--- config.mk ---
export PLATFORM = ihp-sg13g2
export DESIGN_NAME = div_16bit
export DESIGN_NICKNAME = d
export VERILOG_FILES = /design/src/rtl/div_pkg.sv /design/src/rtl/div_sub_stage.sv /design/src/rtl/div_16bit.sv
export SDC_FILE = /design/constraint.sdc
export NUM_CORES = 1
export LEC_CHECK = 0
export BUFFER_PORTS_ARGS = -buffer_cell sg13g2_buf_2
export CORE_UTILIZATION = 30
export CTS_CLUSTER_DIAMETER = 30
export DETAILED_ROUTE_END_ITERATION = 8
export PLACE_DENSITY_LB_ADDON = 0.25
export SYNTH_ARGS = -nofsm -noshare
export SYNTH_HDL_FRONTEND = slang
export SYNTH_SLANG_ARGS = --single-unit
--- constraint.sdc ---
create_clock -name clk -period 2.6 [get_ports clk]
set_input_delay 0.13 -clock clk [delete_from_list [all_inputs] [get_ports clk]]
set_output_delay 0.13 -clock clk [all_outputs]
set_load 0.05 [all_outputs]
--- src/rtl/div_pkg.sv ---
// Shared constants and FSM state type for the iterative divider.
package div_pkg;

    localparam int WIDTH_DEF = 16;
    localparam int CNT_W     = $clog2(WIDTH_DEF);

    typedef enum logic [1:0] {
        IDLE,
        CALC,
        DONE
    } state_t;

endpackage

--- src/rtl/div_sub_stage.sv ---
// Trial subtraction used by each restoring-division step.
module div_sub_stage #(
    parameter int W = 17
) (
    input  logic [W-1:0] part_rem,
    input  logic [W-1:0] divisor,
    output logic [W-1:0] diff,
    output logic         borrow
);

    logic [W:0] full;

    assign full   = {1'b0, part_rem} - {1'b0, divisor};
    assign diff   = full[W-1:0];
    assign borrow = full[W];

endmodule

--- src/rtl/div_16bit.sv ---
// Iterative restoring divider, one quotient bit per cycle, signed or unsigned.
//   state | meaning
//   IDLE  | accepting operands
//   CALC  | one restoring step per cycle (single pass when divisor is zero)
//   DONE  | result held until consumer accepts
module div_16bit
    import div_pkg::*;
#(
    parameter int WIDTH = WIDTH_DEF
) (
    input  logic             clk,
    input  logic             rst,
    input  logic             in_valid,
    output logic             in_ready,
    input  logic [WIDTH-1:0] dividend,
    input  logic [WIDTH-1:0] divisor,
    input  logic             is_signed,
    output logic             out_valid,
    input  logic             out_ready,
    output logic [WIDTH-1:0] quotient,
    output logic [WIDTH-1:0] remainder,
    output logic             div_by_zero
);

    state_t           state_q, state_d;
    logic [CNT_W-1:0] cnt_q;
    logic [WIDTH-1:0] rem_q, quo_q, dvs_q, dvd_raw_q;
    logic             q_neg_q, r_neg_q, dbz_q;

    logic             dvd_neg, dvs_neg;
    logic [WIDTH-1:0] dvd_abs, dvs_abs;
    logic [WIDTH:0]   part_rem, diff;
    logic             borrow, last;
    logic [WIDTH-1:0] rem_nx, quo_nx;

    assign dvd_neg = is_signed & dividend[WIDTH-1];
    assign dvs_neg = is_signed & divisor[WIDTH-1];
    assign dvd_abs = dvd_neg ? -dividend : dividend;
    assign dvs_abs = dvs_neg ? -divisor : divisor;

    // Next dividend bit enters from the MSB of the quotient register.
    assign part_rem = {rem_q, quo_q[WIDTH-1]};

    div_sub_stage #(.W(WIDTH + 1)) u_sub (
        .part_rem (part_rem),
        .divisor  ({1'b0, dvs_q}),
        .diff     (diff),
        .borrow   (borrow)
    );

    assign rem_nx = borrow ? part_rem[WIDTH-1:0] : diff[WIDTH-1:0];
    assign quo_nx = {quo_q[WIDTH-2:0], ~borrow};
    assign last   = (cnt_q == CNT_W'(WIDTH - 1));

    assign in_ready  = (state_q == IDLE);
    assign out_valid = (state_q == DONE);

    always_comb begin
        state_d = state_q;
        case (state_q)
            IDLE: if (in_valid) state_d = CALC;
            CALC: if (dbz_q || last) state_d = DONE;
            DONE: if (out_ready) state_d = IDLE;
            default: state_d = IDLE;
        endcase
    end

    always_ff @(posedge clk) begin
        if (rst) begin
            state_q     <= IDLE;
            cnt_q       <= '0;
            rem_q       <= '0;
            quo_q       <= '0;
            dvs_q       <= '0;
            dvd_raw_q   <= '0;
            q_neg_q     <= 1'b0;
            r_neg_q     <= 1'b0;
            dbz_q       <= 1'b0;
            quotient    <= '0;
            remainder   <= '0;
            div_by_zero <= 1'b0;
        end else begin
            state_q <= state_d;
            case (state_q)
                IDLE: begin
                    if (in_valid) begin
                        quo_q     <= dvd_abs;
                        rem_q     <= '0;
                        dvs_q     <= dvs_abs;
                        dvd_raw_q <= dividend;
                        q_neg_q   <= dvd_neg ^ dvs_neg;
                        r_neg_q   <= dvd_neg;
                        dbz_q     <= (divisor == '0);
                        cnt_q     <= '0;
                    end
                end
                CALC: begin
                    if (dbz_q) begin
                        quotient    <= '1;
                        remainder   <= dvd_raw_q;
                        div_by_zero <= 1'b1;
                    end else begin
                        rem_q <= rem_nx;
                        quo_q <= quo_nx;
                        cnt_q <= cnt_q + CNT_W'(1);
                        if (last) begin
                            // Negating zero yields zero, so no separate zero check.
                            quotient    <= q_neg_q ? -quo_nx : quo_nx;
                            remainder   <= r_neg_q ? -rem_nx : rem_nx;
                            div_by_zero <= 1'b0;
                            cnt_q       <= '0;
                        end
                    end
                end
                default: ;
            endcase
        end
    end

endmodule
--- ihp-sg13g2_excerpts/config.mk ---
# Some lines of ihp-sg13g2/config.mk
# A value set with ?= is a default, which the design's own settings replace.
export DONT_USE_CELLS += \
sg13g2_lgcp_1 \
sg13g2_sighold \
sg13g2_slgcp_1 \
sg13g2_dfrbp_2
export IO_PLACER_V ?= Metal2
export IO_PLACER_H ?= Metal3
export MIN_ROUTING_LAYER    ?= Metal2
export MAX_ROUTING_LAYER    ?= Metal5
--- ihp-sg13g2_excerpts/tech.lef ---
# Some lines of ihp-sg13g2/lef/sg13g2_tech.lef
LAYER Metal1
  TYPE ROUTING ;
  DIRECTION HORIZONTAL ;
  PITCH 0.42 ;
  WIDTH 0.16 ;
END Metal1
LAYER Metal2
  TYPE ROUTING ;
  DIRECTION VERTICAL ;
  PITCH 0.48 ;
  WIDTH 0.20 ;
END Metal2
LAYER Metal3
  TYPE ROUTING ;
  DIRECTION HORIZONTAL ;
  PITCH 0.42 ;
  WIDTH 0.20 ;
END Metal3
LAYER Metal4
  TYPE ROUTING ;
  DIRECTION VERTICAL ;
  PITCH 0.48 ;
  WIDTH 0.20 ;
END Metal4
LAYER Metal5
  TYPE ROUTING ;
  DIRECTION HORIZONTAL ;
  PITCH 0.42 ;
  WIDTH 0.20 ;
END Metal5
# Some lines of ihp-sg13g2/lef/sg13g2_stdcell.lef
SITE CoreSite
  CLASS CORE ;
  SIZE 0.48 BY 3.78 ;
END CoreSite
--- ihp-sg13g2_excerpts/setRC.tcl ---
# Some lines of ihp-sg13g2/setRC.tcl
# kohm/um and pF/um, for estimates until the routed wires are extracted.
set_layer_rc -layer Metal2 -resistance 2.53519E-03 -capacitance 1.69121E-04
set_layer_rc -layer Metal3 -resistance 1.54329E-03 -capacitance 1.82832E-04
set_layer_rc -layer Metal4 -resistance 6.31424E-04 -capacitance 1.66454E-04
set_layer_rc -layer Metal5 -resistance 6.84051E-04 -capacitance 8.57431E-05
set_wire_rc -signal -resistance 2.07259E-03 -capacitance 1.73072E-04
set_wire_rc -clock -resistance 2.48603E-03 -capacitance 1.44812E-04
--- ihp-sg13g2_excerpts/cells.lib ---
/* Excerpt of the cell library that the flow read, with its values unchanged. Cells: for some kinds
   of gate, the type with the most total area after synthesis of the first run. It also covers part
   of the worst setup path after synthesis of the first run. Some of that path's arcs have their
   delay table, with only the index points near the path's slews and loads. Where several tables fit
   an arc's edges, the slowest sets its delay; tables that set no delay on this path are left out.
   Everything else is left out. */
/* ihp-sg13g2/lib/sg13g2_stdcell_typ_1p20V_25C.lib */
library (sg13g2_stdcell_typ_1p20V_25C) {
  delay_model : table_lookup;
  capacitive_load_unit (1,pf);
  leakage_power_unit : "1pW";
  time_unit : "1ns";
  voltage_unit : "1V";
  nom_temperature : 25;
  nom_voltage : 1.2;
  operating_conditions (sg13g2_stdcell_typ_1p20V_25C) {
    process : 1;
    temperature : 25;
    voltage : 1.2;
  }
  lu_table_template (TIMING_DELAY_7x7ds1) {
    variable_1 : input_net_transition;
    variable_2 : total_output_net_capacitance;
  }
  cell (sg13g2_a21o_1) {
    area : 12.7008;
    pin (X) {
      direction : "output";
      function : "((A1*A2)+B1)";
      timing () {
        related_pin : "A1";
        timing_sense : positive_unate;
        timing_type : combinational;
        when : "!B1";
        cell_rise (TIMING_DELAY_7x7ds1) {
          index_1 ("0.0186, 0.0966, 0.174, 0.3294");
          index_2 ("0.001, 0.0234");
          values ( \
            "0.0807687, 0.15146", \
            "0.116643, 0.187459", \
            "0.142067, 0.214006", \
            "0.179515, 0.252822" \
          );
        }
      }
    }
    pin (A1) {
      direction : "input";
      capacitance : 0.00271758;
      rise_capacitance : 0.00270998;
      fall_capacitance : 0.00272519;
    }
    pin (A2) {
      direction : "input";
      capacitance : 0.00280734;
      rise_capacitance : 0.00285139;
      fall_capacitance : 0.00276328;
    }
    pin (B1) {
      direction : "input";
      capacitance : 0.00263163;
      rise_capacitance : 0.00269596;
      fall_capacitance : 0.00256731;
    }
  }
  cell (sg13g2_a21oi_1) {
    area : 9.072;
    cell_leakage_power : 114.477;
    pin (Y) {
      direction : "output";
      function : "!((A1*A2)+B1)";
    }
    pin (A1) {
      direction : "input";
      capacitance : 0.00301392;
      rise_capacitance : 0.00298592;
      fall_capacitance : 0.00304192;
    }
    pin (A2) {
      direction : "input";
      capacitance : 0.00304949;
      rise_capacitance : 0.00309582;
      fall_capacitance : 0.00300316;
    }
    pin (B1) {
      direction : "input";
      capacitance : 0.00287829;
      rise_capacitance : 0.0029488;
      fall_capacitance : 0.00280779;
    }
  }
  cell (sg13g2_buf_8) {
    area : 23.5872;
    pin (X) {
      direction : "output";
      function : "A";
      timing () {
        related_pin : "A";
        timing_sense : positive_unate;
        timing_type : combinational;
        cell_rise (TIMING_DELAY_7x7ds1) {
          index_1 ("0.0186, 0.0966");
          index_2 ("0.001, 0.1872");
          values ( \
            "0.0558704, 0.128711", \
            "0.0936785, 0.167695" \
          );
        }
      }
    }
    pin (A) {
      direction : "input";
      capacitance : 0.00856578;
      rise_capacitance : 0.00870885;
      fall_capacitance : 0.00842272;
    }
  }
  cell (sg13g2_dfrbpq_1) {
    area : 48.9888;
    cell_leakage_power : 510.516;
    pin (Q) {
      direction : "output";
      function : "IQ";
      timing () {
        related_pin : "CLK";
        timing_sense : non_unate;
        timing_type : rising_edge;
        cell_rise (TIMING_DELAY_7x7ds1) {
          index_1 ("0.0186, 0.0966");
          index_2 ("0.001, 0.0234");
          values ( \
            "0.156312, 0.221556", \
            "0.193883, 0.259702" \
          );
        }
      }
    }
    pin (CLK) {
      direction : "input";
      capacitance : 0.00276968;
      rise_capacitance : 0.00296935;
      fall_capacitance : 0.00253673;
    }
    pin (D) {
      direction : "input";
      capacitance : 0.00141962;
      rise_capacitance : 0.00140953;
      fall_capacitance : 0.00142972;
    }
    pin (RESET_B) {
      direction : "input";
      capacitance : 0.00508666;
      rise_capacitance : 0.00509659;
      fall_capacitance : 0.00507838;
    }
    ff (IQ,IQN) {
      clear : "RESET_B'";
      clocked_on : "CLK";
      next_state : "D";
    }
  }
  cell (sg13g2_inv_4) {
    area : 10.8864;
    pin (Y) {
      direction : "output";
      function : "!(A)";
      timing () {
        related_pin : "A";
        timing_sense : negative_unate;
        timing_type : combinational;
        cell_fall (TIMING_DELAY_7x7ds1) {
          index_1 ("0.0186, 0.0966");
          index_2 ("0.001, 0.0936, 0.156");
          values ( \
            "0.0162646, 0.0721143, 0.106943", \
            "0.0319803, 0.117677, 0.155566" \
          );
        }
      }
    }
    pin (A) {
      direction : "input";
      capacitance : 0.0112211;
      rise_capacitance : 0.0114223;
      fall_capacitance : 0.0110198;
    }
  }
  cell (sg13g2_nand2_1) {
    area : 7.2576;
    cell_leakage_power : 81.2456;
    pin (Y) {
      direction : "output";
      function : "!(A*B)";
    }
    pin (A) {
      direction : "input";
      capacitance : 0.00288593;
      rise_capacitance : 0.00292764;
      fall_capacitance : 0.00284422;
    }
    pin (B) {
      direction : "input";
      capacitance : 0.00297812;
      rise_capacitance : 0.00309603;
      fall_capacitance : 0.0028602;
    }
  }
  cell (sg13g2_nor2_1) {
    area : 7.2576;
    cell_leakage_power : 82.9235;
    pin (Y) {
      direction : "output";
      function : "!(A+B)";
    }
    pin (A) {
      direction : "input";
      capacitance : 0.00304068;
      rise_capacitance : 0.00301218;
      fall_capacitance : 0.00306918;
    }
    pin (B) {
      direction : "input";
      capacitance : 0.00291906;
      rise_capacitance : 0.00299277;
      fall_capacitance : 0.00284534;
    }
  }
  cell (sg13g2_o21ai_1) {
    area : 9.072;
    pin (Y) {
      direction : "output";
      function : "!((A1+A2)*B1)";
      timing () {
        related_pin : "A2";
        timing_sense : negative_unate;
        timing_type : combinational;
        cell_rise (TIMING_DELAY_7x7ds1) {
          index_1 ("0.0186, 0.0966");
          index_2 ("0.001, 0.0234");
          values ( \
            "0.0584838, 0.216364", \
            "0.0878974, 0.251992" \
          );
        }
      }
    }
    pin (A1) {
      direction : "input";
      capacitance : 0.00337155;
      rise_capacitance : 0.00346418;
      fall_capacitance : 0.00327892;
    }
    pin (A2) {
      direction : "input";
      capacitance : 0.0033406;
      rise_capacitance : 0.00352754;
      fall_capacitance : 0.00315366;
    }
    pin (B1) {
      direction : "input";
      capacitance : 0.00320963;
      rise_capacitance : 0.00329962;
      fall_capacitance : 0.00311964;
    }
  }
  cell (sg13g2_or2_1) {
    area : 9.072;
    pin (X) {
      direction : "output";
      function : "(A+B)";
      timing () {
        related_pin : "B";
        timing_sense : positive_unate;
        timing_type : combinational;
        cell_fall (TIMING_DELAY_7x7ds1) {
          index_1 ("0.0186, 0.0966");
          index_2 ("0.001, 0.0234, 0.039");
          values ( \
            "0.0860163, 0.150795, 0.186651", \
            "0.117977, 0.183621, 0.219802" \
          );
        }
      }
    }
    pin (A) {
      direction : "input";
      capacitance : 0.00246875;
      rise_capacitance : 0.0024593;
      fall_capacitance : 0.00247819;
    }
    pin (B) {
      direction : "input";
      capacitance : 0.00229712;
      rise_capacitance : 0.00234896;
      fall_capacitance : 0.00224527;
    }
  }
}
* After elaboration in Yosys (flattened, before gate mapping)
Index checks and enable logic that the tools add are counted.
Cells by class: divide/modulo/power cells 0, add/subtract/negate cells 6, bitwise operators 4, multiplexer cells 25, equality and inequality tests 7, multiply operators 0, order comparisons 0, reduce and logical (&&, ||, !) cells 9, shift-type cells 0
Operators by type and width (count):
- $mux W16 | 13
- $neg A16 Y16 | 4
- $pmux W16 S2 | 2
- $sub A17 B16 Y18 | 1
- $logic_not A16 Y1 | 1
- $mux W4 | 3
- $pmux W4 S2 | 1
- $mux W2 | 3
- $ne A2 B2 Y1 const B | 3
- $pmux W2 S3 | 1
- $reduce_and A3 Y1 | 2
- $add A4 B1 Y4 const B | 1
- $eq A4 B4 Y1 const B | 1
- $reduce_and A2 Y1 | 2
- $reduce_bool A2 Y1 | 2
- $and A1 B1 Y1 | 2
- $eq A2 B1 Y1 const B | 1
- $eq A2 B2 Y1 const B | 1
- $logic_not A2 Y1 | 1
- $mux W1 | 2
- $ne A2 B1 Y1 const B | 1
- $logic_or A1 B1 Y1 | 1
- $not A1 Y1 | 1
- $xor A1 B1 Y1 | 1
Storage, ports and cells: word-level logic and storage cells 63, memory bits (read-only) 0, flip-flop bits (word level) 106, memory bits (writable) 0, bits in latches 0, memories kept 0

* Logic depth before layout (Yosys ltp)
Gate-level depths: netlist of the first run.
word-level depth 6, mapped depth 16, mapped depth without buffers 11

* Cells and area by module
Synthesis of the first run repeated with hierarchy kept, for this count alone.
Unflattened totals: cell total of the unflattened synthesis 845, area, all modules 12311.3 um2
By module, submodules not included:
- div_16bit | area each 11035.7 um2, cells each 717, seq. area each 5192.8 um2, instances 1
- div_sub_stage | area each 1275.5 um2, cells each 128, seq. area each 0.0 um2, instances 1

* Least setup slack after synthesis of the first run
OpenSTA, ideal clock, no wires.
path type register to register, start register rem_q[1], end register remainder[10], data arrival time 2.001 ns, setup slack 0.475 ns, period minus slack after synthesis 2.125 ns, library setup time 0.125 ns, stages on the path, launching flop included 16, cell sequence dfrbpq_1 -> buf_8 -> inv_4 -> a221oi_1 -> a221oi_1 -> buf_4 -> or4_1 -> a21oi_2 -> a221oi_1 -> buf_1 -> or2_1 -> or4_1 -> buf_4 -> o21ai_1 -> a21o_1 -> nand3_1
On the way: longest elaborated chain between the ends 6
Ends and longest elaborated chain:
- start, declared | line div_16bit.sv:27 | logic [WIDTH-1:0] rem_q, quo_q, dvs_q, dvd_raw_q;
- start signal, assigned | line div_16bit.sv:103 | rem_q <= rem_nx;
- $sub A17 B16 Y18 | line div_sub_stage.sv:13 | assign full = {1'b0, part_rem} - {1'b0, divisor};
- $mux W16 (*) | line div_16bit.sv:51 | assign rem_nx = borrow ? part_rem[WIDTH-1:0] : diff[WIDTH-1:0];
- $neg A16 Y16 | line div_16bit.sv:109 | remainder <= r_neg_q ? -rem_nx : rem_nx;
- $mux W16 (*) | line div_16bit.sv:109
- $mux W16 (*) | line div_16bit.sv:106 | if (last) begin
- $mux W16 (*) | line div_16bit.sv:98 | if (dbz_q) begin
- end signal, assigned | line div_16bit.sv:100 | remainder <= dvd_raw_q;
- end signal, assigned | line div_16bit.sv:109
- end, declared | line div_16bit.sv:21 | output logic [WIDTH-1:0] remainder,
Every way passes the cells marked *; elsewhere a longest branch is shown, timed or not. The select of a mux whose other input is x is not followed. A chain may end at the register's enable or synchronous reset.

* Worst setup path after layout of the first run
start register rem_q[1], end register remainder[14]
The elaborated chain is that of the path after synthesis.

* The excerpt's cells in the synthesized netlist of the first run
Cells by type:
- dfrbpq_1 | count 106, area of all instances 5192.8 um2
- nor2_1 | count 131, area of all instances 950.7 um2
- a21oi_1 | count 83, area of all instances 753.0 um2
- nand2_1 | count 94, area of all instances 682.2 um2
- o21ai_1 | count 52, area of all instances 471.7 um2
- a21o_1 | count 12, area of all instances 152.4 um2
- or2_1 | count 15, area of all instances 136.1 um2
- buf_8 | count 1, area of all instances 23.6 um2
- inv_4 | count 1, area of all instances 10.9 um2
- other types (27) | count 466, area of all instances 4912.1 um2
- total | count 961, area of all instances 13285.5 um2

* Worst setup path after synthesis of the first run, arc by arc
OpenSTA, ideal clock, no wires.
Start of the path: path type register to register, clock arrival at the launching flip-flop 0.0000 ns
Arc by arc:
- dfrbpq_1 | pins CLK -> Q, edges rise -> rise, input transition 0.0000 ns, load capacitance 0.0087 pF, arc delay 0.1698 ns
- buf_8 | pins A -> X, edges rise -> rise, input transition 0.0467 ns, load capacitance 0.0269 pF, arc delay 0.0797 ns
- inv_4 | pins A -> Y, edges rise -> fall, input transition 0.0281 ns, load capacitance 0.0177 pF, arc delay 0.0289 ns
- a221oi_1 | pins B2 -> Y, edges fall -> rise, input transition 0.0213 ns, load capacitance 0.0092 pF, arc delay 0.1818 ns
- a221oi_1 | pins B2 -> Y, edges rise -> fall, input transition 0.1834 ns, load capacitance 0.0036 pF, arc delay 0.1154 ns
- buf_4 | pins A -> X, edges fall -> fall, input transition 0.0799 ns, load capacitance 0.0336 pF, arc delay 0.1147 ns
- or4_1 | pins A -> X, edges fall -> fall, input transition 0.0417 ns, load capacitance 0.0118 pF, arc delay 0.2360 ns
- a21oi_2 | pins A1 -> Y, edges fall -> rise, input transition 0.0702 ns, load capacitance 0.0201 pF, arc delay 0.1178 ns
- a221oi_1 | pins B2 -> Y, edges rise -> fall, input transition 0.1224 ns, load capacitance 0.0022 pF, arc delay 0.0927 ns
- buf_1 | pins A -> X, edges fall -> fall, input transition 0.0705 ns, load capacitance 0.0168 pF, arc delay 0.1143 ns
- or2_1 | pins B -> X, edges fall -> fall, input transition 0.0614 ns, load capacitance 0.0047 pF, arc delay 0.1144 ns
- or4_1 | pins C -> X, edges fall -> fall, input transition 0.0337 ns, load capacitance 0.0036 pF, arc delay 0.1810 ns
- buf_4 | pins A -> X, edges fall -> fall, input transition 0.0440 ns, load capacitance 0.0224 pF, arc delay 0.0896 ns
- o21ai_1 | pins A2 -> Y, edges fall -> rise, input transition 0.0327 ns, load capacitance 0.0139 pF, arc delay 0.1552 ns
- a21o_1 | pins A1 -> X, edges rise -> rise, input transition 0.1733 ns, load capacitance 0.0031 pF, arc delay 0.1486 ns
- nand3_1 | pins B -> Y, edges rise -> fall, input transition 0.0329 ns, load capacitance 0.0014 pF, arc delay 0.0607 ns
At the end point: data arrival time 2.0006 ns, required time 2.4754 ns, setup slack 0.4749 ns

==> out/qor.yml, run 1 <==
setup_viol_count_final: 0
worstMarginPinSlew_ps: 595
antenna_left: 0
p_leak_uw: 1.81
viasPerCell: 5.87
synth_warnings: 1
crit_required_ps: 2790
synth.avg_cell_area_sq_um: 13.8
die_w_microns: 245
startpoint_type: "flop"
endpoint_kind: "flop"
hold_class: "primary input to flop"
fin_skew_ps: 13.7
drv_fanout: 1
n_antenna_cell: 0
path_buf_inv: 3
synthDistinctLibCells: 36
clock-root-buffer: "buf_8"
hold_viol: 0
period_share: 0.930
die_y_microns: 245
final_common_cell: "nor2_1"
io_buffers: 71
wire_per_inst_microns: 25.5
fillers: 2894
grt_pass1_vias: 7036
die_area_sq_um: 60200
violations: "fanout limit"
path_max_fanout: 6
clock_path_buffers: 2
drive_gt1_frac: 0.0852
rrSetupSlack_ps: 180
maxSlewHeadroom: 0.763
power_density_nw_per_um2: 304
ctsHtreeMaxLevel: 4
core_area_sq_um: 43600
seq_area_frac_synth: 0.391
drt_pre_antenna_iters: 4
status: "complete, but fails checks"
critPathKind: "flop to flop"
path_cells: "inv_4, a221oi_1, a221oi_1, buf_1, or4_1, a21oi_2, a221oi_1, or2_1, or4_1, buf_1, nor2_1, nand4_1, nand3_1"
cap_violations: 0
power_uw: 4670
cp.arrival_ps: 2610
drc_errors: 0
grt-ovfl-total: 0
numCtsBuffers: 17
hpwl_microns: 23800
cts_tree: "done"
slowest_delay_ps: 270
fin_setup_tns_ps: 0
antenna_found_initial: 0
mostFrequentLayoutCells: "nor2_1 (131), dfrbpq_1 (106), tiehi (106)"
grt_max_degree: 17
syn_area_sq_um: 13300
wl_microns: 29300
grt_pass1_wl_microns: 45500
clock-sinks: 106
fmax_mhz: 413
worst_path_max_delay_cell: "or4_1"
start_util: 0.305
postSynthCellCount: 961
path_delay_family: "simple AND/OR/NAND/NOR gates"
via_count: 6755
cpMostUsedCell: "a221oi_1"
rsz0062_at_grt: "false"
ys_seq_elements: 106
tap_cells: 0
area_growth_pct: 15.8
clk_pin_slew_worst_paths_ps: 30
initialDrtViolationCount: 262
grt_use_total: 0.0642
layout.nets: 1183
fin_crit_ps: 2420
ff_latch_area_sq_um: 5190
multi_input_area_sq_um: 7050
ioPinCount: 72
ir_drop_mv: 10.7
place_congestion: 0.504
clk_latency_ps: 310
rows: 55
slew_violations: 0
-- cells by family (layout without fill, tap and decap cells) --
| family | after synthesis | after routing | share of synthesized area |
|---|---|---|---|
| buf+inv | 144 | 228 | 0.0781 |
| other cells | 1 | 106 | 0.000546 |
| flops | 106 | 106 | 0.391 |
| simple gates | 399 | 399 | 0.256 |
| compound gates | 228 | 228 | 0.182 |
| xor+xnor | 78 | 78 | 0.0852 |
| mux | 5 | 5 | 0.00683 |
-- final timing paths --
kind | startpoint | endpoint | depth (start not counted)
min | rst | rem_q[15]$_SDFFE_PP0P_ | 2
max reg2reg | rem_q[1]$_SDFFE_PP0P_ | remainder[14]$_SDFFE_PP0P_ | 13
max | rem_q[1]$_SDFFE_PP0P_ | remainder[14]$_SDFFE_PP0P_ | 13
min reg2reg | dvd_raw_q[4]$_SDFFE_PP0P_ | dvd_raw_q[4]$_SDFFE_PP0P_ | 2
-- repair_timing --
item / 4_1_cts / 5_1_grt
setup endpoints to repair: 0 / 1
setup buffers: 0 / 1
hold buffers: 0 / 5
resized for setup: 0 / 0
hold endpoints to repair: 0 / 5
-- state kept, by name (all words and copies together) (netlist names) --
register,cells
dbz_q,1
rem_q,16
r_neg_q,1
remainder,16
quo_q,16
div_by_zero,1
state_q,2
dvd_raw_q,16
q_neg_q,1
cnt_q,4
quotient,16
dvs_q,16
-- metrics by stage --
| stage | setup WS, ps | hold WS (ps) | area, sq um | utilization | std cells |
|---|---|---|---|---|---|
| after floorplan | 475 | 236 | 14000 | - | 1066 |
| after global placement | 232 | 288 | 14500 | 0.333 | 1121 |
| after detailed placement | 183 | 292 | 14500 | 0.333 | 1121 |
| after CTS | 178 | 3.95 | 15300 | 0.350 | 1144 |
| after global routing | 11.7 | 8.05 | 15400 | 0.353 | 1150 |
| final | 182 | 29.4 | 15400 | 0.353 | 1150 |
-- worst reg2reg max path, stage delays in order (launching register included) --
cell      delay [ps]
dfrbpq_1         250
inv_4             60
a221oi_1         220
a221oi_1         180
buf_1            140
or4_1            270
a21oi_2          180
a221oi_1         140
or2_1            140
or4_1            270
buf_1            120
nor2_1           130
nand4_1          140
nand3_1           70
-- per-layer routing --
layer / routed length, microns / vias to the layer above / GRT usage
Metal5: 43 / - / 0
Metal4: 438 / 2 / 0.000216
Metal3: 14400 / 81 / 0.115
Metal2: 14400 / 3035 / 0.144
Metal1: - / 3637 / -
-- cell type report --
| class | instances | area share |
|---|---|---|
| inverters | 49 | 0.0178 |
| clock buffers | 17 | 0.0487 |
| clock inverters | 6 | 0.00212 |
| flip-flops and latches | 106 | 0.338 |
| repair buffers | 156 | 0.0854 |
| tie cells | 106 | 0.0500 |
| multi-input cells | 710 | 0.458 |
-- synthesized netlist by cell type --
cell type | number | share of area
a21oi_2 | 2 | 0.0022
xnor2_1 | 43 | 0.047
nand3b_1 | 6 | 0.0057
and3_1 | 2 | 0.0019
inv_2 | 1 | 0.00055
nand3_1 | 23 | 0.016
and2_1 | 10 | 0.0068
a21oi_1 | 83 | 0.057
buf_1 | 80 | 0.044
nand2_1 | 94 | 0.051
nor4_1 | 8 | 0.0066
nand2_2 | 1 | 0.00082
nand2b_1 | 20 | 0.014
nor3_1 | 36 | 0.025
nand4_1 | 16 | 0.013
inv_1 | 47 | 0.019
xor2_1 | 35 | 0.038
or3_1 | 7 | 0.0067
mux2_1 | 5 | 0.0068
a21o_1 | 12 | 0.011
or2_1 | 15 | 0.010
or4_1 | 5 | 0.0055
buf_4 | 6 | 0.0066
a22oi_1 | 35 | 0.029
dfrbpq_1 | 106 | 0.39
nor4_2 | 3 | 0.0049
buf_8 | 1 | 0.0018
buf_2 | 8 | 0.0055
and4_1 | 3 | 0.0033
nor3_2 | 1 | 0.0012
tiehi | 1 | 0.00055
a221oi_1 | 44 | 0.048
o21ai_1 | 52 | 0.036
nor2b_1 | 18 | 0.012
nor2_1 | 131 | 0.072
inv_4 | 1 | 0.00082
-- power by group --
part | switching (uW) | total [uW] | internal [uW]
Sequential | 58.9 | 2360 | 2300
Clock | 500 | 1430 | 929
Combinational | 540 | 879 | 339
Total | 1100 | 4670 | 3570
Note: power is estimated with default switching activity, not from simulation.
==> run 2: changes to the inputs <==
- PLACE_DENSITY: not set -> 0.52
- PLACE_DENSITY_LB_ADDON: 0.25 -> not set
==> run 2 against run 1 <==
Compared with the run above:
- the flow still finishes with violations (fanout limit)
- clock power barely moved
- clock skew about the same
- critical path depth down 2
- sequential cell count unchanged
- die area unchanged
- non-clock buffer count is 5 higher
- combinational power hardly changed
- critical endpoint is now remainder[10]$_SDFFE_PP0P_
- largest cell class unchanged
- highest routed layer unchanged
==> out/qor.yml, run 2 (synthesis gave the netlist of run 1 again) <==
status: "complete, but fails checks"
violations: "fanout limit"
path_cells: "nand2b_1, a221oi_1, a21oi_2, or4_1, a21oi_2, a221oi_1, or2_1, or4_1, o21ai_1, a21o_1, nand3_1"
p_leak_uw: 1.81
cts_tree: "done"
rsz0062_at_grt: "false"
cp.arrival_ps: 2620
clock-root-buffer: "buf_8"
worst_slack_ps: 173
clock-sinks: 106
die_w_microns: 245
hold_viol: 0
drc_errors: 0
path_buf_inv: 0
grt_use_total: 0.0657
period_share: 0.933
hold-path-endpoint: "state_q[1]$_SDFFE_PP0P_"
tap_cells: 0
mostFrequentLayoutCells: "nor2_1 (131), dfrbpq_1 (106), tiehi (106)"
fin_skew_ps: 14.0
numCtsBuffers: 17
slew_violations: 0
core_area_sq_um: 43600
io_buffers: 71
ioPinCount: 72
rows: 55
worstHoldStart: "out_ready"
endpoint_kind: "flop"
clk_pin_slew_worst_paths_ps: 30
layout.nets: 1188
drt_pre_antenna_iters: 4
place_congestion: 0.503
path_delay_family: "compound AO/OA/AOI/OAI gates"
reg2reg_depth: 11
final_common_cell: "nor2_1"
startpoint_type: "flop"
critPathKind: "flop to flop"
setup_viol_count_final: 0
clk_latency_ps: 310
dp_slack_ps: 76.5
power_density_nw_per_um2: 303
grt_pass1_wl_microns: 46400
clock_path_buffers: 2
antenna_left: 0
rr_endpoint: "remainder[10]$_SDFFE_PP0P_"
cts_resized: 0
grt-ovfl-total: 0
drive_gt1_frac: 0.0866
fin_setup_tns_ps: 0
fmax_mhz: 412
fin_crit_ps: 2430
hold_class: "primary input to flop"
ctsHtreeMaxLevel: 4
n_antenna_cell: 0
slowest_delay_ps: 300
wire_per_inst_microns: 25.5
cap_violations: 0
via_count: 6818
area_growth_pct: 16.2
die_y_microns: 245
r2r-start: "rem_q[4]$_SDFFE_PP0P_"
rrSetupSlack_ps: 170
initialDrtViolationCount: 284
path_max_fanout: 8
drv_fanout: 1
die_area_sq_um: 60200
ir_drop_mv: 4.56
wl_microns: 29500
worst_path_max_delay_cell: "or4_1"
worstMarginPinSlew_ps: 429
min_path_cells: 3
grt_pass1_vias: 7083
start_util: 0.305
antenna_found_initial: 0
hpwl_microns: 24000
grt_max_degree: 17
maxSlewHeadroom: 0.829
viasPerCell: 5.90
crit_required_ps: 2790
## run 2: cell count changes in the layout (fill, tap and decap cells not counted), sizes merged
cell,delta
buf,+3
dlygate4sd3,+2
## run 2: layout make-up
type,count,area (sq um)
clock buffer,17,749
clock inverter,6,32.7
fill,2913,28200
inverter,49,274
multi-input combinational,710,7050
sequential,106,5190
tie,106,769
timing repair buffer,161,1370
## run 2: layer usage
| metal | part of all wire | up-vias | wire length, microns | track usage |
|---|---|---|---|---|
| Metal5 | 0.0011 | - | 31 | 0 |
| Metal4 | 0.019 | 2 | 564 | 0 |
| Metal3 | 0.50 | 90 | 14600 | 0.118 |
| Metal2 | 0.48 | 3083 | 14200 | 0.147 |
| Metal1 | - | 3643 | - | - |
## run 2: how the worst max path moves through the flow
stage / slack, ps / depth (start not counted) / end / from
after floorplan: 470 / 15 / remainder[10]$_SDFFE_PP0P_ / rem_q[1]$_SDFFE_PP0P_
after global routing: 10 / 11 / remainder[12]$_SDFFE_PP0P_ / rem_q[4]$_SDFFE_PP0P_
after global placement: 140 / 11 / remainder[9]$_SDFFE_PP0P_ / rem_q[1]$_SDFFE_PP0P_
after CTS: 70 / 12 / remainder[15]$_SDFFE_PP0P_ / dvs_q[11]$_SDFFE_PP0P_
final: 170 / 11 / remainder[10]$_SDFFE_PP0P_ / rem_q[4]$_SDFFE_PP0P_
after detailed placement: 80 / 12 / remainder[15]$_SDFFE_PP0P_ / dvs_q[0]$_SDFFE_PP0P_
## run 2: power by group
part | switching (uW) | internal [uW] | total (uW)
Combinational | 539 | 342 | 881
Clock | 502 | 929 | 1430
Sequential | 64.9 | 2300 | 2370
Total | 1110 | 3570 | 4680
## run 2: per-stage QoR
step                      std cells  hold WS [ps]  total power [uW]   util  instance area (sq um)
after CTS                      1148          2.01              4700  0.352                  15300
after global placement         1122           289              3240  0.333                  14500
final                          1155          25.6              4680  0.354                  15400
after detailed placement       1122           293              3250  0.333                  14500
after floorplan                1066           236              3040      -                  14000
after global routing           1155          12.0              4900  0.354                  15400
## run 2: timing repair
action,in CTS,in global routing
endpoints found under the hold margin,3,4
setup buffers,0,3
endpoints found under the setup margin,0,8
hold buffers,3,4
## run 2: worst reg2reg max path, delay by kind of cell (launching register included)
kind,cells,stage delay [ps]
AOI/OAI and AO/OA,6,1170
and+or+nand+nor,5,930
DFF,1,220
==> run 3: changes to the inputs <==
- RECOVER_POWER: not set -> 50
- clock period: 2.6 -> 2.56 ns (I/O delays scaled with it)
==> run 3 against run 2 <==
Compared with the run above:
- the flow still finishes with violations (fanout limit)
- register-to-register slack worse by 40 ps
- hold slack gained 2.1 ps
- combinational power up 3.3%
- critical path depth rose by 1
- power is 1.8% higher
- maximum frequency is essentially flat
- sequential share of layout area shrank 0.11 points
- setup slack lost 42 ps
- sequential cell count stayed put
- clock power about the same
- die area unchanged
- critical path type unchanged
- largest cell class unchanged
==> out/qor.yml, run 3 (synthesis gave the netlist of run 1 again) <==
start_util: 0.305
cap_violations: 0
io_buffers: 71
initialDrtViolationCount: 294
fin_setup_tns_ps: 0
core_area_sq_um: 43600
endpoint_kind: "flop"
numCtsBuffers: 17
n_antenna_cell: 0
stdcell_area_sq_um: 15500
grt_use_total: 0.0653
grt_pass1_wl_microns: 46100
layout.nets: 1198
clock-root-buffer: "buf_8"
crit_required_ps: 2750
rrSetupSlack_ps: 130
wire_per_inst_microns: 25.3
place_congestion: 0.502
clock_path_buffers: 2
violations: "fanout limit"
ioPinCount: 72
area_growth_pct: 16.6
fin_crit_ps: 2430
grt_pass1_vias: 7057
critPathKind: "flop to flop"
power_density_nw_per_um2: 308
rows: 55
rsz0062_at_grt: "false"
hold_viol: 0
die_y_microns: 245
antenna_found_initial: 0
path_max_fanout: 8
grt-ovfl-total: 0
wl_metal4_microns: 357
p_leak_uw: 1.80
period_share: 0.949
die_area_sq_um: 60200
wl_metal3_microns: 14500
cts_tree: "done"
grt_max_degree: 17
setup_viol_count_final: 0
antenna_left: 0
cp.arrival_ps: 2620
via_count: 6713
drc_errors: 0
ctsHtreeMaxLevel: 4
placed_cell_area_sq_um: 14600
viasPerCell: 5.76
status: "complete, but fails checks"
ir_drop_mv: 5.68
hold_class: "primary input to flop"
drv_fanout: 1
final_common_cell: "nor2_1"
wl_metal2_microns: 14600
slew_violations: 0
mostFrequentLayoutCells: "nor2_1 (131), buf_1 (121), dfrbpq_1 (106), tiehi (106), nand2_1 (94)"
startpoint_type: "flop"
clk_latency_ps: 310
wl_microns: 29500
clock-sinks: 106
hpwl_microns: 24100
worstMarginPinSlew_ps: 480
fin_skew_ps: 17.2
die_w_microns: 245
drt_pre_antenna_iters: 4
fmax_mhz: 412
maxSlewHeadroom: 0.809
drive_gt1_frac: 0.0558
tap_cells: 0
clk_pin_slew_worst_paths_ps: 30
[run 3: stage by stage]
stage	setup slack (ps)	hold slack, ps	total power [uW]	util	std cells
4_1_cts	110	1.67	4780	0.353	1155
3_5_place_dp	112	293	3300	0.334	1130
6_report	132	27.7	4760	0.355	1165
2_1_floorplan	435	234	3080	-	1066
3_3_place_gp	154	290	3300	0.334	1130
5_1_grt	5.07	2.27	4980	0.355	1165
[run 3: layer usage]
layer | vias up | GRT usage | part of all wire
Metal5 | - | 0 | 0
Metal1 | 3666 | - | -
Metal2 | 2987 | 0.147 | 0.50
Metal3 | 60 | 0.117 | 0.49
Metal4 | 0 | 0 | 0.012
[run 3: worst max-delay path, cell delays in order (launching register included)]
cell and delay (ps):
dfrbpq_1 260, inv_4 70, a221oi_1 230, a221oi_1 180, buf_1 140, or4_1 260
a221oi_1 190, nor4_2 110, or2_1 140, or4_1 300, o21ai_1 220, nand4_1 150
nand3_1 70
[run 3: worst paths after layout]
| path | startpoint | end | cells after the start |
|---|---|---|---|
| worst max register to register | rem_q[1]$_SDFFE_PP0P_ | remainder[12]$_SDFFE_PP0P_ | 12 |
| worst min register to register | dvd_raw_q[2]$_SDFFE_PP0P_ | dvd_raw_q[2]$_SDFFE_PP0P_ | 2 |
| worst min-delay path | rst | r_neg_q$_SDFFE_PP0P_ | 2 |
| worst max-delay path | rem_q[1]$_SDFFE_PP0P_ | remainder[12]$_SDFFE_PP0P_ | 12 |
[run 3: where the power goes]
part | internal [uW] | switching [uW]
Sequential | 2340 | 60.5
Clock | 944 | 511
Combinational | 353 | 557
[run 3: repair_timing]
action                                 in CTS  in global routing
gates resized for setup                     0                  1
setup buffers                               0                  1
setup endpoints to repair                   0                  5
endpoints found under the hold margin       2                  9
hold buffers                                2                  9
[run 3: layout make-up]
cell class | instances | area, sq um
clock buffers | 17 | 749
clock inverters | 6 | 32.7
fillers | 2919 | 28100
repair buffers | 171 | 1420
multi-input cells | 710 | 7050
tie cells | 106 | 769
inverters | 49 | 274
flip-flops and latches | 106 | 5190
